`src/rtl/matrix_scan_capture.sv`:
```
// Captures an externally scanned 8x8 key/LED matrix into a 64-bit frame register.
// Rows must arrive in order 0..7, each held long enough to settle, to form a frame.
module matrix_scan_capture #(
   parameter int unsigned SETTLE = 4,
   parameter bit          INVERT = 1'b0
) (
   input  logic        i_sys_clock,
   input  logic        i_sys_reset,
   input  logic [2:0]  i_row,
   input  logic [7:0]  i_col,
   output logic [63:0] o_frame,
   output logic        o_frame_valid,
   input  logic        i_frame_ready,
   output logic [15:0] o_frame_count,
   output logic        o_seq_error,
   output logic        o_overrun
);

   typedef enum logic [0:0] {StHunt, StAccum} state_e;

   localparam logic [7:0] SettleMax  = 8'(SETTLE);
   localparam logic [7:0] SettleLast = 8'(SETTLE - 1);

   logic [2:0]  r_row_s1, r_row_s2, r_row_prev;
   logic [7:0]  r_col_s1, r_col_s2;
   logic [7:0]  r_settle;
   logic [63:0] r_shadow;
   logic [63:0] r_frame;
   logic        r_frame_valid;
   logic [15:0] r_frame_count;
   logic        r_seq_error;
   logic        r_overrun;
   logic [2:0]  r_expected;
   state_e      r_state;

   logic        w_row_changed;
   logic        w_sample;
   logic [7:0]  w_data;
   logic        w_store;
   logic        w_complete;
   logic        w_seq_err;
   logic        w_load;
   logic [2:0]  w_expected_d;
   state_e      w_state_d;

   assign w_row_changed = (r_row_s2 != r_row_prev);
   // Counter saturates at SETTLE, so the SETTLE-1 value is seen once per dwell.
   assign w_sample      = !w_row_changed && (r_settle == SettleLast);
   assign w_data        = r_col_s2 ^ {8{INVERT}};
   assign w_load        = w_complete && (!r_frame_valid || i_frame_ready);

   always_comb begin
      w_state_d    = r_state;
      w_expected_d = r_expected;
      w_store      = 1'b0;
      w_complete   = 1'b0;
      w_seq_err    = 1'b0;
      if (w_sample) begin
         unique case (r_state)
            StHunt: begin
               if (r_row_s2 == 3'd0) begin
                  w_store      = 1'b1;
                  w_expected_d = 3'd1;
                  w_state_d    = StAccum;
               end
            end
            StAccum: begin
               if (r_row_s2 == r_expected) begin
                  w_store = 1'b1;
                  if (r_row_s2 == 3'd7) begin
                     w_complete   = 1'b1;
                     w_expected_d = 3'd0;
                     w_state_d    = StHunt;
                  end else begin
                     w_expected_d = r_expected + 3'd1;
                  end
               end else begin
                  w_seq_err = 1'b1;
                  if (r_row_s2 == 3'd0) begin
                     w_store      = 1'b1;
                     w_expected_d = 3'd1;
                     w_state_d    = StAccum;
                  end else begin
                     w_expected_d = 3'd0;
                     w_state_d    = StHunt;
                  end
               end
            end
            default: begin
               w_expected_d = 3'd0;
               w_state_d    = StHunt;
            end
         endcase
      end
   end

   always_ff @(posedge i_sys_clock) begin
      if (i_sys_reset) begin
         r_row_s1      <= '0;
         r_row_s2      <= '0;
         r_row_prev    <= '0;
         r_col_s1      <= '0;
         r_col_s2      <= '0;
         r_settle      <= '0;
         r_shadow      <= '0;
         r_frame       <= '0;
         r_frame_valid <= 1'b0;
         r_frame_count <= '0;
         r_seq_error   <= 1'b0;
         r_overrun     <= 1'b0;
         r_expected    <= '0;
         r_state       <= StHunt;
      end else begin
         r_row_s1   <= i_row;
         r_row_s2   <= r_row_s1;
         r_col_s1   <= i_col;
         r_col_s2   <= r_col_s1;
         r_row_prev <= r_row_s2;
         if (w_row_changed) begin
            r_settle <= '0;
         end else if (r_settle != SettleMax) begin
            r_settle <= r_settle + 8'd1;
         end
         if (w_store) begin
            r_shadow[{r_row_s2, 3'b000} +: 8] <= w_data;
         end
         // Row 7 is merged in directly so the frame lands one cycle after its sample.
         if (w_load) begin
            r_frame       <= {w_data, r_shadow[55:0]};
            r_frame_valid <= 1'b1;
            r_frame_count <= r_frame_count + 16'd1;
         end else if (r_frame_valid && i_frame_ready) begin
            r_frame_valid <= 1'b0;
         end
         r_seq_error <= w_seq_err;
         r_overrun   <= w_complete && r_frame_valid && !i_frame_ready;
         r_expected  <= w_expected_d;
         r_state     <= w_state_d;
      end
   end

   assign o_frame       = r_frame;
   assign o_frame_valid = r_frame_valid;
   assign o_frame_count = r_frame_count;
   assign o_seq_error   = r_seq_error;
   assign o_overrun     = r_overrun;

endmodule

```
`config.mk`:
```
export PLATFORM = asap7
export DESIGN_NAME = matrix_scan_capture
export DESIGN_NICKNAME = d
export VERILOG_FILES = /design/src/rtl/matrix_scan_capture.sv
export SDC_FILE = /design/constraint.sdc
export NUM_CORES = 1
export LEC_CHECK = 0
export BUFFER_PORTS_ARGS = -buffer_cell BUFx2_ASAP7_75t_R
export CELL_PAD_IN_SITES_DETAIL_PLACEMENT = 1
export CELL_PAD_IN_SITES_GLOBAL_PLACEMENT = 1
export CORE_AREA = 1 1 17 17.2
export CORNER = WC
export DETAILED_ROUTE_END_ITERATION = 8
export DIE_AREA = 0 0 18 18.2
export PLACE_DENSITY = 0.88
export SLEW_MARGIN = 20
export SYNTH_ARGS = -nofsm -noshare
export SYNTH_HDL_FRONTEND = slang
export SYNTH_SLANG_ARGS = --single-unit
```
`constraint.sdc`:
```
# times in ps, capacitances in fF
create_clock -name i_sys_clock -period 580 [get_ports i_sys_clock]
set_input_delay 145 -clock i_sys_clock [delete_from_list [all_inputs] [get_ports i_sys_clock]]
set_output_delay 145 -clock i_sys_clock [all_outputs]
set_load 3 [all_outputs]
```
==> results of run 1 <==
[cells in the mapped netlist (3+ instances only)]
library cell and instances:
XOR2x2 8, BUFx3 52, DFFHQNx1 176, AND4x1 7, AND2x2 26, OA211x2 99, AOI21x1 8, OR5x1 6
OA21x2 9, OAI21x1 6, BUFx2 88, BUFx6f 6, NAND2x1 97, AO21x1 19, AOI211x1 12, OR4x1 14
OR3x1 13, OR2x2 13, AND3x1 14, INVx1 122, XNOR2x2 4, BUFx4f 5, NOR3x1 18, AND5x2 3
NOR2x1 35
[worst register-to-register path: stages, from the launching register on]
cell	delay, ps
DFFHQNx1	132
XOR2x2	62
OR3x1	71
OR4x1	73
BUFx2	71
OR4x1	78
AOI21x1	21
[how the worst min path moves through the flow]
stage	from	to	slack, ps	cells after the start
after floorplan	r_col_s1[0]$_SDFF_PP0_	r_col_s2[0]$_SDFF_PP0_	72	1
after global placement	r_row_s1[1]$_SDFF_PP0_	r_row_s2[1]$_SDFF_PP0_	72	1
after detailed placement	r_col_s1[1]$_SDFF_PP0_	r_col_s2[1]$_SDFF_PP0_	73	1
after CTS	i_col[0]	r_col_s1[0]$_SDFF_PP0_	43	2
after global routing	i_col[3]	r_col_s1[3]$_SDFF_PP0_	37	2
final	i_col[4]	r_col_s1[4]$_SDFF_PP0_	45	2
[state kept, by name, indices dropped and copies added (netlist names)]
register,cells
r_col_s1,8
o_overrun,1
r_col_s2,8
o_frame_valid,1
r_row_s2,3
r_row_s1,3
r_expected,3
o_frame_count,16
r_row_prev,3
r_state,1
r_settle,8
o_frame,64
o_seq_error,1
r_shadow,56
[layer usage]
metal | vias to the layer above | wire length (um)
M1 | 2679 | -
M2 | 3600 | 830
M3 | 245 | 950
M4 | 66 | 133
M5 | 0 | 49
M6 | 0 | 0
M7 | - | 0
[cells by family (layout without fill, tap and decap cells)]
logic type	Yosys count	in the layout	share of synthesized area, %
xor gates and xnor gates	12	12	1.69
buffers and inverters	273	263	15.6
and+or+nand+nor	250	250	21.5
AOI/OAI and AO/OA	155	155	16.0
DFF	176	176	45.2
[layout make-up]
class                      count  share of cell area, %
multi-input combinational    417                   37.3
sequential                   176                   42.9
clock buffer                  23                   4.09
inverter                     122                   4.50
clock inverter                 8                   1.29
timing repair buffer         110                   7.04
tap                          118                   2.88
[power groups by stage]
stage / clock network, uW / logic [uW] / registers (uW)
finish: 260 / 18.7 / 288
CTS: 262 / 18.8 / 288
floorplan: 0 / 16.9 / 297
detailed placement: 0 / 18.7 / 298
global route: 271 / 19.7 / 288
global placement: 0 / 18.5 / 298
[per-stage QoR]
step | power, uW | setup WS [ps] | utilization (%) | area [um2]
after global routing | 579 | 35.9 | 47.1 | 120
after floorplan | 314 | 92.7 | - | 114
after detailed placement | 317 | 49.8 | 44.6 | 113
final | 567 | 47.4 | 47.1 | 120
after global placement | 317 | 56.2 | 44.6 | 113
after CTS | 569 | 50.1 | 47.1 | 120
==> out/qor.yml, run 1 <==
switchingPower_uw: 127
register_area_um2: 51.3
crit_start: "r_row_s2[2]$_SDFF_PP0_"
r2r_slack_ps: 47
die-area_um2: 328
netlist_instances: 866
dr.pass1.iters: 4
cts.sinks: 176
timing.rr.start: "r_row_s2[2]$_SDFF_PP0_"
synth_top_area_share_pct: 45.2
cellLeakagePower_uw: 1.63
cts_tree: "built"
drt-vias-per-instance: 6.77
cp.buffers_inverters: 1
finalMaxSlewViolations: 0
hold_buffers: 0
maxCapViolCount: 0
crit_path_start_kind: "flop"
cpMostUsedCell: "OR4x1"
crit_slowest_cell: "DFFHQNx1"
initial_core_util_pct: 44.8
worst-path-stages: 6
syn_area_um2: 114
post_cts_resized: 0
tns_ps: 0
netSwitchingFraction_pct: 22.4
clockBufferDepth: 2
grt_max_degree: 65
comb_power_share_pct: 3.3
drive_gt1_share_pct: 35.6
first_iter_violations: 146
final_common_cell: "DFFHQNx1"
synth_warnings: 1
cellPowerDensity_nw_per_um2: 4740
grt.total_usage_pct: 7.43
grtUsagem2_pct: 17.1
cp_max_fo: 17
holdWs_ps: 45.2
area_growth_pct: 5.20
fin_crit_ps: 533
port_buffers: 96
gp_congestion: 0.547
io_pins: 97
rsz0062_at_grt: "false"
worstMarginPinSlew_ps: 214
synth_fp_nets: 880
postSynthAreaPerCell_um2: 0.131
root_buffer: "BUFx4"
post-cts-setup-buffer-count: 0
placed_cells: 943
cp-end-kind: "flop"
cpPeakStageDelay_ps: 132
grt_overflow: 0
num-nets-final: 858
stdcell_count: 974
ys_seq_elements: 176
grt_util_m4_pct: 2.33
first_global_vias: 6440
ir_drop_mv: 1.65
drc: 0
cts_made_buffers: 17
hold_viol: 0
p_int_uw: 438
seqPwrFrac_pct: 50.9
clock_latency_ps: 127
die_y_um: 18.2
ys_types: 29
synth_ff_type: "DFFHQNx1"
top_usage_layer: "M2"
critical-path-top-delay-family: "simple AND/OR/NAND/NOR gates"
finalWirelength_um: 1960
post_drt_wl_per_cell_um: 2.02
layout_common_cells: "DFFHQNx1 (176), INVx1 (121), BUFx2 (102), OA211x2 (99), NAND2x1 (97)"
core_um2: 254
vias: 6590
antenna_cells: 0
yosysTopAreaCell: "DFFHQNx1"
h-tree-depth: 4
cp-endpoint: "o_frame_count[13]$_SDFFE_PP0P_"
required_ps: 681
cp.arrival_ps: 634
multiInputGateArea_um2: 44.5
power_frac_clock_pct: 45.8
dpl.hpwl_um: 1370
rr_endpoint: "o_frame_count[13]$_SDFFE_PP0P_"
status: "finished clean"
path_class: "reg -> reg"
fin_crit_sh_pct: 91.8
ff2ff_path_depth: 6
grt_pass1_wl_um: 3140
use_m3_pct: 14.8
synth_area_leaders: "DFFHQNx1 (45%), OA211x2 (10%), NAND2x1 (7.5%), BUFx2 (5.6%), INVx1 (4.7%)"
path_clk_slew_ps: 27
synthArstFlopShare_pct: 0
fin_skew_ps: 8.85
ant_nets: 0
die_w_um: 18
synth_seq_area_share_pct: 45.2
hp-class: "in -> reg"
relSlewSlack_pct: 33.2
fill_cells: 1604
path_cells: "XOR2x2 -> OR3x1 -> OR4x1 -> BUFx2 -> OR4x1 -> AOI21x1"
clock.fmax_mhz: 1880
fp-row-count: 59
setup_violations: 0
Note: power is estimated with default switching activity, not from simulation.
==> run 2: changes to the inputs <==
--- a/config.mk
+++ b/config.mk
@@ -8,11 +8,11 @@
 export BUFFER_PORTS_ARGS = -buffer_cell BUFx2_ASAP7_75t_R
 export CELL_PAD_IN_SITES_DETAIL_PLACEMENT = 1
 export CELL_PAD_IN_SITES_GLOBAL_PLACEMENT = 1
-export CORE_AREA = 1 1 17 17.2
+export CORE_AREA = 1 1 22.9 23.1
 export CORNER = WC
 export DETAILED_ROUTE_END_ITERATION = 8
-export DIE_AREA = 0 0 18 18.2
-export PLACE_DENSITY = 0.88
+export DIE_AREA = 0 0 23.9 24.1
+export PLACE_DENSITY = 0.58
 export SLEW_MARGIN = 20
 export SYNTH_ARGS = -nofsm -noshare
 export SYNTH_HDL_FRONTEND = slang
==> constraint.sdc (replaced) <==
# times in ps, capacitances in fF
create_clock -name i_sys_clock -period 580 [get_ports i_sys_clock]
set_input_delay 145 -clock i_sys_clock [delete_from_list [all_inputs] [get_ports i_sys_clock]]
set_output_delay 145 -clock i_sys_clock [all_outputs]
set_load 1 [all_outputs]
==> run 2 against run 1 <==
  * Die area is 76% higher
  * Total power rose by 13%
  * Sequential power about the same
  * Non-clock buffer count rose by 3
  * Final cell count up 4.9%
  * Sequential share of layout area fell by 1.2 points
  * Critical path depth did not move
  * Combinational power rose by 2%
  * Wire length is 14% higher
  * Count of clock-buffer cells in the layout fell by 1
  * Clock skew rose by 0.15 ps
  * Worst setup slack improved by 1.1 ps
  * Critical endpoint unchanged
  * Highest routed layer unchanged
==> out/qor.yml, run 2 (same netlist as run 1, synthesis figures left out) <==
status: "finished clean"
cts.sinks: 176  # unchanged
route.m3.wl_um: 1030  # +8.7%
relSlewSlack_pct: 33.4  # +0.25 points
post-cts-setup-buffer-count: 0  # unchanged
maxCapViolCount: 0  # unchanged
gp_congestion: 0.510  # -6.9%
setup_violations: 0  # unchanged
die_y_um: 24.1  # +32%
r2r_slack_ps: 48  # about the same
grt.total_usage_pct: 4.81  # -2.6 points
ir_drop_mv: 2.95  # +79%
drc: 0  # unchanged
hold_viol: 0  # unchanged
clock_latency_ps: 116  # -11 ps
core_um2: 478  # +88%
m2_length_um: 1020  # +23%
cp.buffers_inverters: 1  # unchanged
wl_m4_um: 119  # -11%
cts_tree: "built"
hp-class: "in -> reg"
first_global_vias: 6325  # -1.8%
vias: 6393  # -3.0%
h-tree-depth: 4  # unchanged
required_ps: 671  # -10 ps
cts_made_buffers: 17  # unchanged
worstMarginPinSlew_ps: 213  # -0.796 ps
die-area_um2: 576  # +76%
grt_max_degree: 43  # -34%
path_clk_slew_ps: 21  # -7 ps
rsz0062_at_grt: "false"
final_common_cell: "DFFHQNx1"
cellPowerDensity_nw_per_um2: 5220  # +10%
clock.fmax_mhz: 1880  # +0.20%
tns_ps: 0  # unchanged
cp_max_fo: 17  # unchanged
cp.arrival_ps: 623  # -11 ps
fin_skew_ps: 9.00  # +0.152 ps
dpl_worst_slack_ps: 37.8  # -12.0 ps
root_buffer: "BUFx8"
path_class: "reg -> reg"
fin_crit_ps: 532  # -1.07 ps
fin_crit_sh_pct: 91.7  # -0.18 points
drt-vias-per-instance: 6.26  # -7.5%
largest_reg_flops: 64  # unchanged
num-nets-final: 861  # +0.35%
die_w_um: 23.9  # +33%
finalWirelength_um: 2230  # +14%
dpl.hpwl_um: 1620  # +18%
initial_core_util_pct: 23.8  # -21 points
cp-end-kind: "flop"
cellLeakagePower_uw: 1.68  # +3.0%
io_pins: 97  # unchanged
layout_setup_ws_ps: 48.4  # +1.07 ps
placed_cells: 990  # +5.0%
clockBufferDepth: 2  # unchanged
first_iter_violations: 124  # -15%
antenna_cells: 0  # unchanged
port_buffers: 96  # unchanged
hold_buffers: 0  # unchanged
stdcell_count: 1022  # +4.9%
finalMaxSlewViolations: 0  # unchanged
fp-row-count: 81  # +37%
dr.pass1.iters: 4  # unchanged
critical-path-top-delay-family: "simple AND/OR/NAND/NOR gates"
cpMostUsedCell: "OR4x1"
area_growth_pct: 8.23
ant_nets: 0  # unchanged
layout_common_cells: "DFFHQNx1 (176), INVx1 (121), BUFx2 (106), OA211x2 (99), NAND2x1 (97)"
post_cts_resized: 0  # unchanged
post_drt_wl_per_cell_um: 2.18  # +8.4%
drive_gt1_share_pct: 35.9  # +0.30 points
cpPeakStageDelay_ps: 130  # -2 ps
crit_path_start_kind: "flop"
grt_pass1_wl_um: 3430  # +9.4%
grt_overflow: 0  # unchanged
path_cells: "XOR2x2 -> OR3x1 -> OR4x1 -> BUFx2 -> OR4x1 -> AOI21x1"
crit_slowest_cell: "DFFHQNx1"
## run 2: changes by cell type in the layout (fill, tap and decap cells not counted), sizes merged
cell	delta
BUF	+2
INV	+2
## run 2: worst register-to-register path, stage by stage, from the launching register on
cell and delay (ps):
DFFHQNx1 130, XOR2x2 62, OR3x1 68, OR4x1 75, BUFx2 72, OR4x1 80
AOI21x1 21
## run 2: worst paths after layout
check	to	cells past startpoint	startpoint
worst max-delay path	o_frame_count[13]$_SDFFE_PP0P_	6	r_row_s2[2]$_SDFF_PP0_
worst min-delay path	r_col_s1[4]$_SDFF_PP0_	2	i_col[4]
worst max register to register	o_frame_count[13]$_SDFFE_PP0P_	6	r_row_s2[2]$_SDFF_PP0_
worst min register to register	r_col_s2[4]$_SDFF_PP0_	1	r_col_s1[4]$_SDFF_PP0_
## run 2: through the flow
step / util (%) / total power (uW) / hold slack, ps / instance area, um2
finish: 25.7 / 641 / 58.2 / 123
global route: 25.7 / 658 / 52.4 / 123
CTS: 25.7 / 648 / 55.0 / 123
detailed placement: 24.0 / 318 / 72.6 / 115
global placement: 24.0 / 318 / 72.4 / 115
floorplan: - / 314 / 71.7 / 114
## run 2: area by class of cell
class                      instances  area (um2)
clock inverter                    10        1.59
sequential                       176        51.3
timing repair buffer             113        8.60
tap                              162        4.72
multi-input combinational        417        44.5
clock buffer                      22        6.81
inverter                         122        5.38
fill                            2317         355
## run 2: routing by layer
metal	part of all wire, %	GRT usage, %
M4	5.3	1.83
M6	0	0
M3	46	9.01
M5	2.6	1.50
M7	0	0
M2	46	11.3
## run 2: report_power, final
group          internal, uW  leakage (uW)  switching (uW)
Sequential              286         0.447            2.84
Clock                   207         0.166             126
Combinational          6.82          1.06            11.2
==> run 3: changes to the inputs <==
--- a/config.mk
+++ b/config.mk
@@ -5,13 +5,14 @@
 export SDC_FILE = /design/constraint.sdc
 export NUM_CORES = 1
 export LEC_CHECK = 0
+export ABC_AREA = 1
 export BUFFER_PORTS_ARGS = -buffer_cell BUFx2_ASAP7_75t_R
 export CELL_PAD_IN_SITES_DETAIL_PLACEMENT = 1
 export CELL_PAD_IN_SITES_GLOBAL_PLACEMENT = 1
-export CORE_AREA = 1 1 22.9 23.1
+export CORE_AREA = 1 1 24.3 24.5
 export CORNER = WC
 export DETAILED_ROUTE_END_ITERATION = 8
-export DIE_AREA = 0 0 23.9 24.1
+export DIE_AREA = 0 0 25.3 25.5
 export PLACE_DENSITY = 0.58
 export SLEW_MARGIN = 20
 export SYNTH_ARGS = -nofsm -noshare
==> constraint.sdc (replaced) <==
# times in ps, capacitances in fF
create_clock -name i_sys_clock -period 580 [get_ports i_sys_clock]
set_input_delay 116 -clock i_sys_clock [delete_from_list [all_inputs] [get_ports i_sys_clock]]
set_output_delay 116 -clock i_sys_clock [all_outputs]
set_load 1 [all_outputs]
==> run 3 against run 2 <==
  * Sequential power about the same
  * Total power shrank 0.54%
  * Via count up 22%
  * Global-route usage up 0.39 points
  * Wire length up 20%
  * Final area grew 18%
  * Sequential share of layout area shrank 6.5 points
  * Register-to-register slack improved by 4 ps
  * Core utilization is 1.3 points higher
  * Largest power group unchanged
  * Hold slack got worse by 26 ps
  * Count of clock-buffer cells in the layout down 1
  * Critical path depth grew 2
==> out/qor.yml, run 3 <==
cts_made_buffers: 17  # unchanged
synth_warnings: 1  # unchanged
setup_violations: 0  # unchanged
die_w_um: 25.3  # +5.9%
hold-path-cell-count: 2  # unchanged
h-tree-depth: 4  # unchanged
netSwitchingFraction_pct: 22.9  # +1.1 points
critical-path-top-delay-family: "simple AND/OR/NAND/NOR gates"
hp-start: "i_col[0]"
num-nets-final: 1075  # +25%
synthTopCellsByCount: "DFFHQNx1 (176), INVx1 (167), AOI21x1 (134), OAI21x1 (131), NAND2x1 (99)"
r2r_slack_ps: 53  # +4 ps
fin_crit_sh_pct: 90.9  # -0.72 points
antenna_cells: 0  # unchanged
comb_power_share_pct: 3.9  # +0.9 points
post_cts_resized: 0  # unchanged
grt_max_degree: 63  # +47%
dr.pass1.iters: 3  # -1
switchingPower_uw: 146  # +4.4%
drc: 0  # unchanged
die_y_um: 25.5  # +5.8%
crit_start: "r_row_s2[0]$_SDFF_PP0_"
post_drt_wl_per_cell_um: 2.15  # -1.7%
finalMaxSlewViolations: 0  # unchanged
io_pins: 97  # unchanged
gp_congestion: 0.541  # +6.1%
port_buffers: 96  # unchanged
layout_common_cells: "DFFHQNx1 (176), INVx1 (166), AOI21x1 (134), OAI21x1 (131), BUFx2 (113)"
vias: 7831  # +22%
multiInputGateArea_um2: 63.9  # +43%
root_buffer: "BUFx8"
post-cts-setup-buffer-count: 0  # unchanged
cts.sinks: 176  # unchanged
grt_pass1_wl_um: 4180  # +22%
clock_latency_ps: 116  # about the same
fin_crit_ps: 527  # -4.17 ps
ys_seq_elements: 176  # unchanged
postSynthAreaPerCell_um2: 0.131  # about the same
first_global_vias: 7613  # +20%
syn_area_um2: 128  # +13%
timing.rr.start: "r_row_s2[0]$_SDFF_PP0_"
netlist_instances: 978  # +13%
die-area_um2: 645  # +12%
p_int_uw: 490  # -2.0%
synth_seq_area_share_pct: 40.0  # -5.2 points
ys_types: 30  # +3.4%
final_common_cell: "DFFHQNx1"
cts_tree: "built"
ant_nets: 0  # unchanged
synth_area_leaders: "DFFHQNx1 (40%), AOI21x1 (12%), OAI21x1 (12%), NAND2x1 (6.7%), INVx1 (5.7%)"
tns_ps: 0  # unchanged
fill_cells: 2732  # +18%
maxCapViolCount: 0  # unchanged
first_iter_violations: 122  # -1.6%
synthArstFlopShare_pct: 0  # unchanged
status: "finished clean"
finalWirelength_um: 2680  # +20%
area_growth_pct: 13.4
initial_core_util_pct: 23.8  # about the same
rsz0062_at_grt: "false"
drive_gt1_share_pct: 22.0  # -14 points
hp-class: "in -> reg"
cellPowerDensity_nw_per_um2: 4380  # -16%
fp-row-count: 86  # +6.2%
register_area_um2: 51.3  # unchanged
hold_buffers: 0  # unchanged
drt-vias-per-instance: 6.28  # +0.47%
crit_path_start_kind: "flop"
cp_max_fo: 45  # +28
total_power_uw: 638  # -0.54%
rr_endpoint: "o_frame[16]$_SDFFE_PP0P_"
core_um2: 540  # +13%
crit_slowest_cell: "DFFHQNx1"
power_frac_clock_pct: 50.9  # -1.0 points
required_ps: 680  # +8 ps
path_cells: "BUFx2 -> NOR2x1 -> AND2x2 -> NAND3x1 -> NOR3x2 -> BUFx6f -> NAND2x1 -> AOI21x1"
synth.most_common_cell: "DFFHQNx1"
largest_reg_flops: 64  # unchanged
cp.arrival_ps: 627  # +4 ps
grt_overflow: 0  # unchanged
yosysTopAreaCell: "DFFHQNx1"
ir_drop_mv: 1.56  # -47%
synth_top_area_share_pct: 40.0  # -5.2 points
path_clk_slew_ps: 21  # about the same
clockBufferDepth: 2  # unchanged
dpl.hpwl_um: 1950  # +20%
hold_viol: 0  # unchanged
fin_skew_ps: 9.62  # +0.621 ps
clock.fmax_mhz: 1900  # +0.79%
synth_ff_type: "DFFHQNx1"
cpPeakStageDelay_ps: 117  # -13 ps
ff2ff_path_depth: 8  # +2
grt.total_usage_pct: 5.21  # +0.39 points
cp-end-kind: "flop"
cellLeakagePower_uw: 1.82  # +8.7%
worstMarginPinSlew_ps: 230  # +16.8 ps
worstHoldEndpoint: "r_col_s1[0]$_SDFF_PP0_"
seqPwrFrac_pct: 45.2  # about the same
synth_fp_nets: 992  # +13%
path_class: "reg -> reg"
relSlewSlack_pct: 28.2  # -5.3 points
cp.buffers_inverters: 2  # +1
[run 3: worst max path at each step]
stage,end,slack (ps),cells after the start
after floorplan,r_shadow[38]$_SDFFE_PP0P_,151,10
after global placement,o_frame[51]$_SDFFE_PP0P_,72,8
after detailed placement,o_frame[51]$_SDFFE_PP0P_,71,8
after CTS,o_frame[51]$_SDFFE_PP0P_,63,8
after global routing,o_frame[11]$_SDFFE_PP0P_,41,8
final,o_frame[16]$_SDFFE_PP0P_,53,8
[run 3: logic make-up after synthesis]
group	after synthesis	synth area share, %
xor gates and xnor gates	23	2.88
and+or+nand+nor	266	21.7
buffers and inverters	234	10.3
DFF	176	40.0
AOI/OAI and AO/OA	279	25.1
[run 3: power groups by stage]
stage / clock [uW] / combinational, uW / sequential, uW
final: 325 / 25.1 / 288
after global routing: 341 / 26.6 / 288
after CTS: 332 / 25.6 / 288
after detailed placement: 0 / 25.5 / 297
after global placement: 0 / 25.5 / 297
after floorplan: 0 / 21.9 / 297
[run 3: through the flow]
stage          area [um2]  hold WS [ps]  setup WS [ps]  cells  utilization [%]
2_1_floorplan         128          71.7            151    978                -
3_3_place_gp          138          72.5           71.9   1214             25.5
3_5_place_dp          138          72.4           70.8   1214             25.5
4_1_cts               146          27.5           63.1   1246             27.0
5_1_grt               146          25.0           40.6   1246             27.0
6_report              146          31.8           52.6   1246             27.0
[run 3: cell type report]
class,instances,share of cell area [%]
multi-input combinational,568,43.8
tap,172,3.44
sequential,176,35.2
inverter,170,5.17
timing repair buffer,128,6.98
clock buffer,21,4.43
clock inverter,11,0.911
[run 3: worst reg2reg max path, delay by kind of cell (launching register included)]
family / cells / stage delay, ps
AOI/OAI and AO/OA: 1 / 22
buffers and inverters: 2 / 129
DFF: 1 / 117
and+or+nand+nor: 5 / 245
[run 3: routing by layer]
layer	GRT usage [%]	vias up	routed length, um
M7	0	-	0
M6	0	0	0
M5	1.40	0	74
M4	1.54	73	111
M3	10.4	214	1300
M2	12.0	4294	1190
M1	-	3250	-
